$ cat src/rtl/gate_input_conditioner.sv
// -----------------------------------------------------------------------------
// gate_input_conditioner
//
// Front-end for the digital-gates block. Each raw, asynchronous, bouncy pin
// level is brought into the clk domain through a two-flop synchronizer and then
// debounced: a synchronized value has to disagree with the accepted level for
// DEBOUNCE_CYCLES consecutive cycles before it is taken. Any bounce restarts
// the count from zero. Every acceptance produces a one-cycle rise or fall
// strobe on that channel and a shared one-cycle changed strobe.
//
// Parameters:
//   WIDTH            number of independent channels (bit 0 = a, bit 1 = b)
//   DEBOUNCE_CYCLES  consecutive disagreeing cycles needed to accept (1..255)
//
// Ports:
//   clk        system clock, all logic on the rising edge
//   rst        synchronous reset, active-high
//   raw_in     asynchronous raw pin levels
//   enable     1 = debounce active, 0 = freeze clean_out and clear counters
//   clean_out  debounced level per channel (gate operand bits)
//   rise       one-cycle strobe, channel accepted 0->1
//   fall       one-cycle strobe, channel accepted 1->0
//   changed    one-cycle strobe, OR of all rise|fall bits
//   busy       1 while any channel has a transition pending (counter != 0)
// -----------------------------------------------------------------------------
module gate_input_conditioner #(
  parameter int WIDTH           = 2,
  parameter int DEBOUNCE_CYCLES = 4
) (
  input  logic             clk,
  input  logic             rst,
  input  logic [WIDTH-1:0] raw_in,
  input  logic             enable,
  output logic [WIDTH-1:0] clean_out,
  output logic [WIDTH-1:0] rise,
  output logic [WIDTH-1:0] fall,
  output logic             changed,
  output logic             busy
);

  localparam int              CW       = $clog2(DEBOUNCE_CYCLES + 1);
  localparam logic [CW-1:0]   CNT_LAST = CW'(DEBOUNCE_CYCLES - 1);

  logic [WIDTH-1:0] sync_1;
  logic [WIDTH-1:0] sync_2;
  logic [CW-1:0]    cnt      [WIDTH];
  logic [CW-1:0]    cnt_next [WIDTH];
  logic [WIDTH-1:0] accept;
  logic             busy_next;

  // Next-state for the debounce counters. A channel is accepted on the edge
  // where its counter already holds DEBOUNCE_CYCLES-1 and the synchronized
  // level still disagrees; that same edge updates clean_out and fires the
  // strobe, so the strobe lines up with the first cycle of the new level.
  always_comb begin
    // NOTE: every signal gets a default before any branch so no path leaves
    // it unassigned; a missing default would infer a latch.
    accept    = '0;
    busy_next = 1'b0;
    for (int i = 0; i < WIDTH; i++) begin
      cnt_next[i] = '0;
      if (enable && (sync_2[i] != clean_out[i])) begin
        if (cnt[i] == CNT_LAST) begin
          accept[i] = 1'b1;
        end else begin
          cnt_next[i] = cnt[i] + CW'(1);
        end
      end
      // busy is registered from the next counter value so it tracks the
      // counter register exactly rather than lagging it by a cycle.
      busy_next = busy_next | (cnt_next[i] != '0);
    end
  end

  always_ff @(posedge clk) begin
    if (rst) begin
      sync_1    <= '0;
      sync_2    <= '0;
      clean_out <= '0;
      rise      <= '0;
      fall      <= '0;
      changed   <= 1'b0;
      busy      <= 1'b0;
      // NOTE: the counter array is state, not storage; it must be reset so a
      // transition pending at reset time is discarded rather than completed.
      for (int i = 0; i < WIDTH; i++) begin
        cnt[i] <= '0;
      end
    end else begin
      // NOTE: non-blocking assignments throughout, so sync_2 takes the old
      // sync_1 and the chain really is two flops deep.
      sync_1    <= raw_in;
      sync_2    <= sync_1;
      clean_out <= clean_out ^ accept;
      rise      <= accept & sync_2;
      fall      <= accept & ~sync_2;
      changed   <= |accept;
      busy      <= busy_next;
      for (int i = 0; i < WIDTH; i++) begin
        cnt[i] <= cnt_next[i];
      end
    end
  end

endmodule

$ cat config.mk
export PLATFORM = asap7
export DESIGN_NAME = gate_input_conditioner
export DESIGN_NICKNAME = d
export VERILOG_FILES = /design/src/rtl/gate_input_conditioner.sv
export SDC_FILE = /design/constraint.sdc
export NUM_CORES = 1
export LEC_CHECK = 0
export ABC_AREA = 1
export BUFFER_PORTS_ARGS = -buffer_cell BUFx4_ASAP7_75t_R
export CAP_MARGIN = 20
export CORE_MARGIN = 1
export CORE_UTILIZATION = 45
export CORNER = BC
export CTS_BUF_LIST = BUFx16f_ASAP7_75t_R
export CTS_CLUSTER_DIAMETER = 10
export CTS_CLUSTER_SIZE = 30
export DETAILED_ROUTE_END_ITERATION = 7
export GPL_ROUTABILITY_DRIVEN = 0
export MAX_ROUTING_LAYER = M5
export PLACE_DENSITY_LB_ADDON = 0.25
export SETUP_SLACK_MARGIN = 50.0
export SYNTH_ARGS = -nofsm -noshare
export SYNTH_HDL_FRONTEND = slang
export SYNTH_SLANG_ARGS = --single-unit
export TNS_END_PERCENT = 30
$ cat constraint.sdc
# times in ps, capacitances in fF
create_clock -name clk -period 129 [get_ports clk]
set_input_delay 19.35 -clock clk [delete_from_list [all_inputs] [get_ports clk]]
set_output_delay 19.35 -clock clk [all_outputs]
set_load 0.5 [all_outputs]
* Word level (Yosys, flattened, before mapping) *
Memory sizes are Yosys's and may differ from the RTL's.
Cells that the tools add are included.

storage, ports and cells
  input bits = 5
  RAM bits = 6
  word-level logic and storage cells = 39
  memories kept = 1
  bits in registers = 12
  memory bits (read-only) = 0
  latch bits = 0
  output and inout bits = 8

memories
  name  words  bits a word  read ports  clocked after memory_dff  write ports  RTL line  text
  cnt   2      3            2           0                         2            46        logic [CW-1:0] cnt [WIDTH];

operators by class
  muxes and demuxes = 13
  eq/ne operators = 4
  add/subtract/negate cells = 2
  reduce and logical (&&, ||, !) cells = 5
  divide/modulo/power cells = 0
  $mul = 0
  bitwise operators = 7
  shifts and indexed selects = 0
  magnitude comparators = 0

operator list
  kind                                                                    count
  3-bit two-way mux                                                       6
  1-bit two-way mux                                                       7
  3-bit by 1-bit adder with 3-bit output (second input constant)          2
  3-bit by 2-bit equality test with 1-bit output (second input constant)  2
  3-bit nonzero test                                                      2
  2-bit AND                                                               2
  1-bit OR                                                                3
  1-bit logical AND                                                       2
  1-bit != test                                                           2
  2-bit inverter                                                          1
  2-bit OR reduction                                                      1
  2-bit XOR                                                               1

* Logic depth before layout (Yosys ltp) *
Gate-level depths: netlist of the first run.

  depth in word-level cells = 5
  depth in mapped cells = 5
  gate-level depth less buffers = 5

* Worst setup path after synthesis of the first run *
Ideal clock, no wire load.

  path kind = register to register
  start point = register clean_out[1]
  end point = register fall[1]
  cell stages (with the launch flop) = 5
  setup time = 15.2 ps
  buffers on the path = 0
  data arrival time = 118.1 ps
  clock period less this slack = 133.3 ps
  setup slack = -4.3 ps
  cell sequence = DFFHQNx1 XOR2x1 NAND2x2 NOR2x2 AND3x2

on the way
  word-level cells in the longest chain between the ends = 4

ends and longest elaborated chain
  item                      RTL line  text
  start: declaration        34        output logic [WIDTH-1:0] clean_out,
  start signal: assignment  94        clean_out <= clean_out ^ accept;
  1-bit != test             62        if (enable && (sync_2[i] != clean_out[i])) begin
  1-bit logical AND         62
  1-bit two-way mux         62
  2-bit AND                 96        fall <= accept & ~sync_2;
  end signal: assignment    96
  end: declaration          36        output logic [WIDTH-1:0] fall,

Every way passes these cells.
A chain may end at the register's enable or synchronous reset.

==> results of run 1 <==
logic make-up (layout without fill, tap and decap cells):
kind of cell | count (synthesis) | in the layout | synth area share [%]
simple gates | 33 | 33 | 35.80
flops | 18 | 18 | 47.56
buf+inv | 16 | 41 | 8.190
compound gates | 6 | 6 | 6.869
xor+xnor | 1 | 1 | 1.585
timing repair:
item	CTS	global route
gates resized for setup	22	4
setup buffers	6	0
pin swaps	16	6
setup endpoints to repair	22	22
final cells by class:
type / instances / area [um2]
fill: 116 / 7.757
clock inverter: 1 / 0.05832
inverter: 15 / 0.8019
sequential: 18 / 5.278
clock buffer: 3 / 0.9623
tap: 36 / 1.050
multi-input combinational: 40 / 5.409
timing repair buffer: 22 / 2.566
power breakdown:
part	internal, W	switching [W]	leakage [nW]
combinational	0.00000967	0.0000131	7.54
clock	0.000215	0.0000872	1.01
sequential	0.000215	0.00000291	3.04
routing by layer:
layer  routed length [um]  global-route usage [%]  up-vias
M5                      4                   1.826        0
M2                     69                   9.915      344
M4                      4                   1.361        6
M1                      -                       -      276
M6                      0                       -        0
M7                      0                       -        -
M3                    101                   11.64       15
registers in the layout (all words and copies together) (netlist names):
name / flops
cnt: 6
clean_out: 2
fall: 2
rise: 2
sync_1: 2
sync_2: 2
busy: 1
changed: 1
placed cells by master, fill, tap and decap left out, drive strengths merged:
cell / instances
OAI22: 2
OR2: 1
NAND2: 9
AND5: 2
DFFHQN: 18
NAND3: 2
INV: 16
NOR3: 2
AND3: 4
OAI21: 2
AND4: 1
AND2: 4
NOR2: 8
BUF: 25
AOI21: 2
XOR2: 1
critical path, cell delays in order, from the launching register on:
cell and delay [ps]:
DFFHQNx2 48, BUFx6f 17, XOR2x1 18, NAND2x2 10
NOR2x2 10, AND3x2 21
how the worst max path moves through the flow:
stage / cells after the start / startpoint / endpoint / slack, ps
after floorplan: 4 / clean_out[1] / cnt[0][4] / 3
after global placement: 4 / clean_out[1] / cnt[0][5] / 0.9
after detailed placement: 4 / clean_out[1] / cnt[0][5] / -1
after CTS: 5 / clean_out[1] / cnt[0][5] / -4
after global routing: 5 / clean_out[1] / cnt[0][5] / -8
final: 5 / clean_out[1] / cnt[0][5] / -5
metrics by stage:
stage	setup WS, ps	TNS [ps]	hold slack, ps
after floorplan	3.474	0	21.50
after global placement	0.8547	0	33.17
after detailed placement	-1.467	-3.096	33.26
after CTS	-4.255	-11.56	9.152
after global routing	-7.661	-36.13	8.248
final	-4.643	-14.81	8.931
==> results.md, run 1 <==
- CP Class: flip-flop to flip-flop
- Worst-path clk slew: 9 ps
- DR WL/cell: 1.326 um
- Area grow syn2layout: 46.10%
- Final Setup Violations: 6
- Post-synth cell types: 23
- Die width: about 7 um
- Sequential share of the synthesized area: ~48%
- TritonRoute pass-1 iters: 2
- Hold path depth: 2
- Net Count, Synth: 79
- Worst-path maximum fanout: 3
- Worst vdd ir: between 0.02 and 0.03 V
- Status: finished, violations left
- Antenna viol nets, final: 0
- Total CTS buffers: 3
- First-pass GRT wire length: 314 um
- Period utilization: 103.6%
- Synth top area cells: DFFHQNx1 (48%), NOR2x2 (6.6%), NAND2x2 (5.3%), INVx1 (4.4%), NAND2x1 (4.0%)
- Largest net degree at the start of global routing: 11
- Total Wirelength: 179 um
- CTS sink cnt: 18
- Row count: 18
- RSZ-0062 raised after global routing: yes
- Skew-Pair Late Insertion Delay: 28 ps
- Post-synth top cells: DFFHQNx1 (18), INVx1 (11), NAND2x1 (5), NOR2x2 (5)
- Die Y: 6.952 um
- Total gr overflow: 0
- Placed cells: 125
- Mapped Avg Cell Area: 0.1491 um2
- FF+latch count, synth: 18
- Fin crit period: 133.6 ps
- Placed inst area: 13.62 um2
- Post-DP HPWL: 117 um
- Post-Layout Cell Count: roughly 140
- Number of global-route vias before repair: 704
- Cells after Synth: 74
- Fin nets: about 110
- R2R depth: 5
- Flop-to-flop setup slack: -5 ps
- Slew Limit Fails: 0
- CTS tree: built
- Iteration-0 DRC Markers: 7
- Syn Std Cell Area: 11.04 um2
- Relative slew slack: 88.08%
- Hold_buf cts: 0
- Ports: 13
- Largest area contributor in the netlist: DFFHQNx1
- Fraction of registers with async set/reset: 0%
- Worst Tran Pin Value: 38.14 ps
- Clock root buffer: BUFx16f
- Final Util: about two thirds
- GRT Util Overall: under 10%
- Max-Cap Viols: 0
- CTS H-tree depth: 1
- Final hold vios: 0
- Pwr Density: 33650 nW/um2
- Total power: 0.0005427 W
- Syn. warnings: 1
- Failing checks: setup timing
- Most frequent cell after synthesis: DFFHQNx1
- Setup crit start kind: flip-flop
- Fmax: 7.483 GHz
- CP Capture Type: flip-flop
- Lkg Pwr: 11.59 nW
- WP data required: 148 ps
- Vias per cell: 4.748
- Arrival time worst endpoint: approximately 150 ps
- R2R Path End: cnt[0][5]
- Final Skew: approximately 1.6 ps
- Clk buf depth: 2
- Ant. Diodes: 0
- Hold Startpoint: raw_in[0]
- Initial Util: 46.21%
- Post-route cell area: 16.13 um2
- Hold endpoint: sync_1[0]
- Via count: 641
- Residual DRC: 0
- DIE AREA: 48.33 um2
- Top_reg_cell synth: DFFHQNx1
- Port buffer count: 12
- Hold crit path type: input pin to flip-flop
- Layout cell share with drive strength beyond 1: between 50% and 60%
- R2r startpoint: clean_out[1]
- Worst setup margin: -4.643 ps
- Core area: around 24 um2
- Area share of the largest cell type after synthesis: 47.56%
No activity file was read; power rests on OpenSTA's default activity.
==> run 2: changes to the inputs <==
--- a/config.mk
+++ b/config.mk
@@ -18,6 +18,7 @@
 export GPL_ROUTABILITY_DRIVEN = 0
 export MAX_ROUTING_LAYER = M5
 export PLACE_DENSITY_LB_ADDON = 0.25
+export REMOVE_ABC_BUFFERS = 1
 export SETUP_SLACK_MARGIN = 50.0
 export SYNTH_ARGS = -nofsm -noshare
 export SYNTH_HDL_FRONTEND = slang
==> constraint.sdc (replaced) <==
# times in ps, capacitances in fF
create_clock -name clk -period 150 [get_ports clk]
set_input_delay 22.5 -clock clk [delete_from_list [all_inputs] [get_ports clk]]
set_output_delay 22.5 -clock clk [all_outputs]
set_load 0.5 [all_outputs]
==> run 2 against run 1 <==
- the flow now finishes without violations
- critical path depth unchanged
- non-clock buffer count down 4
- maximum frequency up 3.8%
- die area did not move
- hold slack improved by 3.0 ps
- highest routed layer unchanged
==> results.md, run 2 (synthesis results as in run 1) <==
- Status: complete, no violations
- Most frequent cells in the layout: DFFHQNx1 (16), INVx1 (11), BUFx4 (11)
- Initial Util: 46.21% (unchanged)
- CTS tree: built
- Final hold vios: 0 (unchanged)
- Largest register by flop count: cnt
- Crit-path max cell delay: 51 ps (+3 ps)
- Post-DP HPWL: 118.3 um (+1.1%)
- CP Cell Sequence: BUFx6f, NAND2x2, AOI21x1, NAND2x1, OAI22x1
- DR WL/cell: 1.153 um (-13%)
- R2R Path End: changed
- RSZ-0062 raised after global routing: yes
- Total gr overflow: 0 (unchanged)
- Final Setup Violations: 0 (-6)
- DIE AREA: 48.33 um2 (unchanged)
- Port buffer count: 12 (unchanged)
- Commonest non-fill, non-tap cell in the layout: DFFHQNx1
- Area grow syn2layout: 35.27%
- GRT Util Overall: 5.880% (-0.81 points)
- Residual DRC: 0 (unchanged)
- CP Class: flip-flop to flip-flop
- Hold path depth: 2 (unchanged)
- CP top delay family: flip-flops
- Layout cell share with drive strength beyond 1: 49.47% (-6.1 points)
- CP Buf/Inv Count: 1 (unchanged)
- Largest register FFs: 6 (unchanged)
- Final Skew: 1.546 ps (-0.01679 ps)
- Worst-path clk slew: 8 ps (about the same)
- CTS sink cnt: 18 (unchanged)
- Ant. Diodes: 0 (unchanged)
- Lkg Pwr: 9.957 nW (-14%)
- Clock root buffer: BUFx16f
- Setup crit start kind: flip-flop
- CP Capture Type: flip-flop
- Final Util: 62.52% (-5.0 points)
- Arrival time worst endpoint: 144 ps (-9 ps)
- Pwr Density: 31080 nW/um2 (-7.6%)
- Slowest cell on crit path: DFFHQNx2
- Clk buf depth: 2 (unchanged)
- Iteration-0 DRC Markers: 5 (-2)
- Die Y: 6.952 um (unchanged)
- Skew-Pair Late Insertion Delay: 28 ps (about the same)
- WP data required: 165 ps (+17 ps)
- Period utilization: 85.79% (-18 points)
- Number of global-route vias before repair: 679 (-3.6%)
- TritonRoute pass-1 iters: 2 (unchanged)
- Core area: 23.88 um2 (unchanged)
- Filler cells: 114 (-1.7%)
- Row count: 18 (unchanged)
- Antenna viol nets, final: 0 (unchanged)
- Hold Startpoint: raw_in[0]
- Fin nets: 101 (-3.8%)
- Ports: 13 (unchanged)
- Max-Cap Viols: 0 (unchanged)
- Hold_buf cts: 0 (unchanged)
- Flop-to-flop setup slack: 21 ps (+26 ps)
- Worst vdd ir: 0.01482 V (-43%)
- Largest net degree at the start of global routing: 11 (unchanged)
- Relative slew slack: 87.73% (-0.35 points)
- Fin Setup TNS: 0 ps (+14.81 ps)
- Hold crit path type: input pin to flip-flop
- Hold endpoint: sync_1[0]
- R2R depth: 5 (unchanged)
- First-pass GRT wire length: 276 um (-12%)
- Worst-path maximum fanout: 3 (unchanged)
- Slew Limit Fails: 0 (unchanged)
- Total CTS buffers: 3 (unchanged)
- R2r startpoint: clean_out[1]
- Fmax: 7.771 GHz (+3.8%)
- Fin crit period: 128.7 ps (-4.953 ps)
- Die width: 6.952 um (unchanged)
- Via count: 626 (-2.3%)
- Total Wirelength: 151 um (-16%)
- Vias per cell: 4.779 (+0.64%)
- CTS H-tree depth: 1 (unchanged)
- Worst Tran Pin Value: 39.25 ps (+1.106 ps)
-- run 2: changes by cell type in the layout (fill, tap and decap cells not counted), sizes merged --
cell / previous run / this run
BUF: 25 / 21
-- run 2: per-stage QoR --
stage / power, W / worst slack (ps) / hold WS, ps / instances / cell area, um2
after CTS: 0.0004659 / 20.64 / 12.47 / 128 / 14.67
after floorplan: 0.0002019 / 16.71 / 17.23 / 73 / 10.92
after detailed placement: 0.0002096 / 12.48 / 33.50 / 122 / 13.28
after global routing: 0.0004724 / 17.29 / 11.49 / 131 / 14.93
after global placement: 0.0002093 / 15.28 / 33.13 / 122 / 13.28
final: 0.0004640 / 21.31 / 11.95 / 131 / 14.93
-- run 2: power breakdown --
part	switching, W	internal (W)	leakage (nW)
logic	0.0000106	0.00000818	5.90
registers	0.00000219	0.000185	3.04
clock network	0.0000733	0.000184	1.01
-- run 2: repair_timing --
item                       CTS  global route
resized for setup            6             0
pin swaps                    6             4
setup endpoints to repair   22            22
setup buffers                2             3
-- run 2: final cells by class --
class | count | area [um2] | share of cell area, %
sequential | 18 | 5.278 | 35.35
clock buffer | 3 | 0.9623 | 6.445
tap | 36 | 1.050 | 7.031
timing repair buffer | 18 | 1.852 | 12.40
multi-input combinational | 40 | 4.943 | 33.11
inverter | 15 | 0.7873 | 5.273
clock inverter | 1 | 0.05832 | 0.3906
-- run 2: worst max-delay path by stage --
stage                       startpoint           end  cells past startpoint
final                     clean_out[1]       changed                      5
after global routing      clean_out[1]       changed                      5
after CTS                 clean_out[1]  clean_out[1]                      2
after detailed placement  clean_out[1]     cnt[0][4]                      4
after global placement    clean_out[1]       fall[1]                      4
after floorplan           clean_out[1]       fall[1]                      4
-- run 2: metal layers --
metal,track usage (%),vias to the layer above,wire length (um)
M1,-,269,-
M2,7.704,319,53
M3,9.897,28,80
M4,2.551,10,11
M5,1.826,0,5
M6,-,0,0
M7,-,-,0
-- run 2: worst reg2reg max path, stage delays in order, from the launching register on --
cell and delay [ps]:
DFFHQNx2 51, BUFx6f 18, NAND2x2 6, AOI21x1 16, NAND2x1 15, OAI22x1 11
==> run 3: changes to the inputs <==
--- a/config.mk
+++ b/config.mk
@@ -8,7 +8,6 @@
 export ABC_AREA = 1
 export BUFFER_PORTS_ARGS = -buffer_cell BUFx4_ASAP7_75t_R
 export CAP_MARGIN = 20
-export CORE_MARGIN = 1
 export CORE_UTILIZATION = 45
 export CORNER = BC
 export CTS_BUF_LIST = BUFx16f_ASAP7_75t_R
@@ -18,8 +17,10 @@
 export GPL_ROUTABILITY_DRIVEN = 0
 export MAX_ROUTING_LAYER = M5
 export PLACE_DENSITY_LB_ADDON = 0.25
+export RECOVER_POWER = 25
 export REMOVE_ABC_BUFFERS = 1
 export SETUP_SLACK_MARGIN = 50.0
+export SKIP_LAST_GASP = 1
 export SYNTH_ARGS = -nofsm -noshare
 export SYNTH_HDL_FRONTEND = slang
 export SYNTH_SLANG_ARGS = --single-unit
==> run 3 against run 2 <==
- combinational power is 2% lower
- non-clock buffer count stayed put
- highest routed layer unchanged
- die area stayed put
- clock-buffer cell count stayed put
- register-to-register slack hardly changed
- power hardly changed
- first-iteration DRC count stayed put
- setup slack stayed put
- hold slack stayed put
- cell area is 0.19% lower
- clock skew stayed put
==> results.md, run 3 (synthesis results as in run 1) <==
- Largest register by flop count: cnt
- Area grow syn2layout: 35.01%
- Total Wirelength: 152 um (+0.66%)
- Hold_buf cts: 0 (unchanged)
- Worst Tran Pin Value: 39.25 ps (unchanged)
- Residual DRC: 0 (unchanged)
- Final Setup Violations: 0 (unchanged)
- Port buffer count: 12 (unchanged)
- Total power: 0.0004637 W (about the same)
- Total gr overflow: 0 (unchanged)
- Most frequent cells in the layout: DFFHQNx1 (16), INVx1 (11), BUFx4 (10)
- Final hold vios: 0 (unchanged)
- WP data required: 165 ps (about the same)
- CTS H-tree depth: 1 (unchanged)
- Pwr Density: 31120 nW/um2 (+0.12%)
- Fin nets: 101 (unchanged)
- CTS tree: built
- Layout cell share with drive strength beyond 1: 49.47% (unchanged)
- Fmax: 7.771 GHz (unchanged)
- M2 usage: 7.704% (unchanged)
- Worst setup margin: 21.31 ps (unchanged)
- Largest register FFs: 6 (unchanged)
- RSZ-0062 raised after global routing: yes
- Vias per cell: 4.779 (unchanged)
- Iteration-0 DRC Markers: 5 (unchanged)
- Period utilization: 85.79% (unchanged)
- Arrival time worst endpoint: 144 ps (about the same)
- Slew Limit Fails: 0 (unchanged)
- Max-Cap Viols: 0 (unchanged)
- Commonest non-fill, non-tap cell in the layout: DFFHQNx1
- GR M4 Demand/Resource: 2.551% (unchanged)
- Global route hottest layer: M3
- Relative slew slack: 87.73% (unchanged)
- DIE AREA: 48.33 um2 (unchanged)
- GRT Util Overall: 5.880% (unchanged)
- Status: complete, no violations
- Worst-path clk slew: 8 ps (about the same)
- Hold crit path type: input pin to flip-flop
- Clk buf depth: 2 (unchanged)
- Number of global-route vias before repair: 679 (unchanged)
- Fin Setup TNS: 0 ps (unchanged)
- Final Skew: 1.546 ps (unchanged)
- Row count: 18 (unchanged)
- First-pass GRT wire length: 276 um (unchanged)
- Die Y: 6.952 um (unchanged)
- Total CTS buffers: 3 (unchanged)
- Largest net degree at the start of global routing: 11 (unchanged)
- CP Class: flip-flop to flip-flop
- Die width: 6.952 um (unchanged)
- Worst vdd ir: 0.01482 V (about the same)
- Lkg Pwr: 9.924 nW (-0.33%)
- Pre-CTS WS: 12.48 ps (unchanged)
- Post-DP HPWL: 118.3 um (unchanged)
- TritonRoute pass-1 iters: 2 (unchanged)
- Grt M3 use: 9.897% (unchanged)
- CTS sink cnt: 18 (unchanged)
- Worst-path maximum fanout: 3 (unchanged)
- Filler cells: 115 (+0.88%)
- Initial Util: 46.21% (unchanged)
- Via count: 626 (unchanged)
- Final Util: 62.39% (-0.12 points)
- Core area: 23.88 um2 (unchanged)
- Antenna viol nets, final: 0 (unchanged)
- CP Capture Type: flip-flop
- Fin crit period: 128.7 ps (unchanged)
- Ports: 13 (unchanged)
- Skew-Pair Late Insertion Delay: 28 ps (about the same)
- Clock root buffer: BUFx16f
- Ant. Diodes: 0 (unchanged)
- Setup crit start kind: flip-flop
- DR WL/cell: 1.160 um (+0.66%)
-- run 3: cell count changes in the layout (fill, tap and decap cells not counted) --
cell and change:
BUFx2 +1, BUFx4 -1
-- run 3: path summary, 6_finish.rpt --
path | start | to | slack (ps) | depth (start not counted)
hold reg to reg | sync_1[0] | sync_2[0] | 34 | 1
setup / recovery | clean_out[1] | changed | 21 | 5
setup reg to reg | clean_out[1] | changed | 21 | 5
hold / removal | raw_in[0] | sync_1[0] | 12 | 2
-- run 3: layout make-up --
class	count	area, um2	area share (%)
Tap cell	36	1.050	7.045
Inverter	15	0.7873	5.284
Timing Repair Buffer	18	1.823	12.23
Multi-Input combinational cell	40	4.943	33.17
Clock inverter	1	0.05832	0.3914
Sequential cell	18	5.278	35.42
Clock buffer	3	0.9623	6.458
-- run 3: routing by layer --
metal	part of all wire (%)	wire length [um]
M6	0	0
M4	7.2	11
M5	3.3	5
M2	35	53
M3	53	80
M7	0	0
-- run 3: worst max-delay path: stages (launching register included) --
cell and delay (ps):
DFFHQNx2 51, BUFx6f 17, NAND2x2 6, AOI21x1 16
NAND2x1 15, OAI22x1 11
-- run 3: stage by stage --
step / area (um2) / hold WS (ps) / cells
floorplan: 10.92 / 17.23 / 73
global route: 14.90 / 11.49 / 131
finish: 14.90 / 11.95 / 131
detailed placement: 13.28 / 33.50 / 122
CTS: 14.67 / 12.47 / 128
global placement: 13.28 / 33.13 / 122
-- run 3: repair_timing --
item                       4_1_cts  5_1_grt
setup buffers                    2        3
setup endpoints to repair       22       22
pin swaps                        6        4
resized for setup                6        0
-- run 3: power breakdown --
part / internal [W] / switching (W)
registers: 0.000185 / 0.00000219
logic: 0.00000782 / 0.0000106
clock network: 0.000184 / 0.0000733
total: 0.000378 / 0.0000861
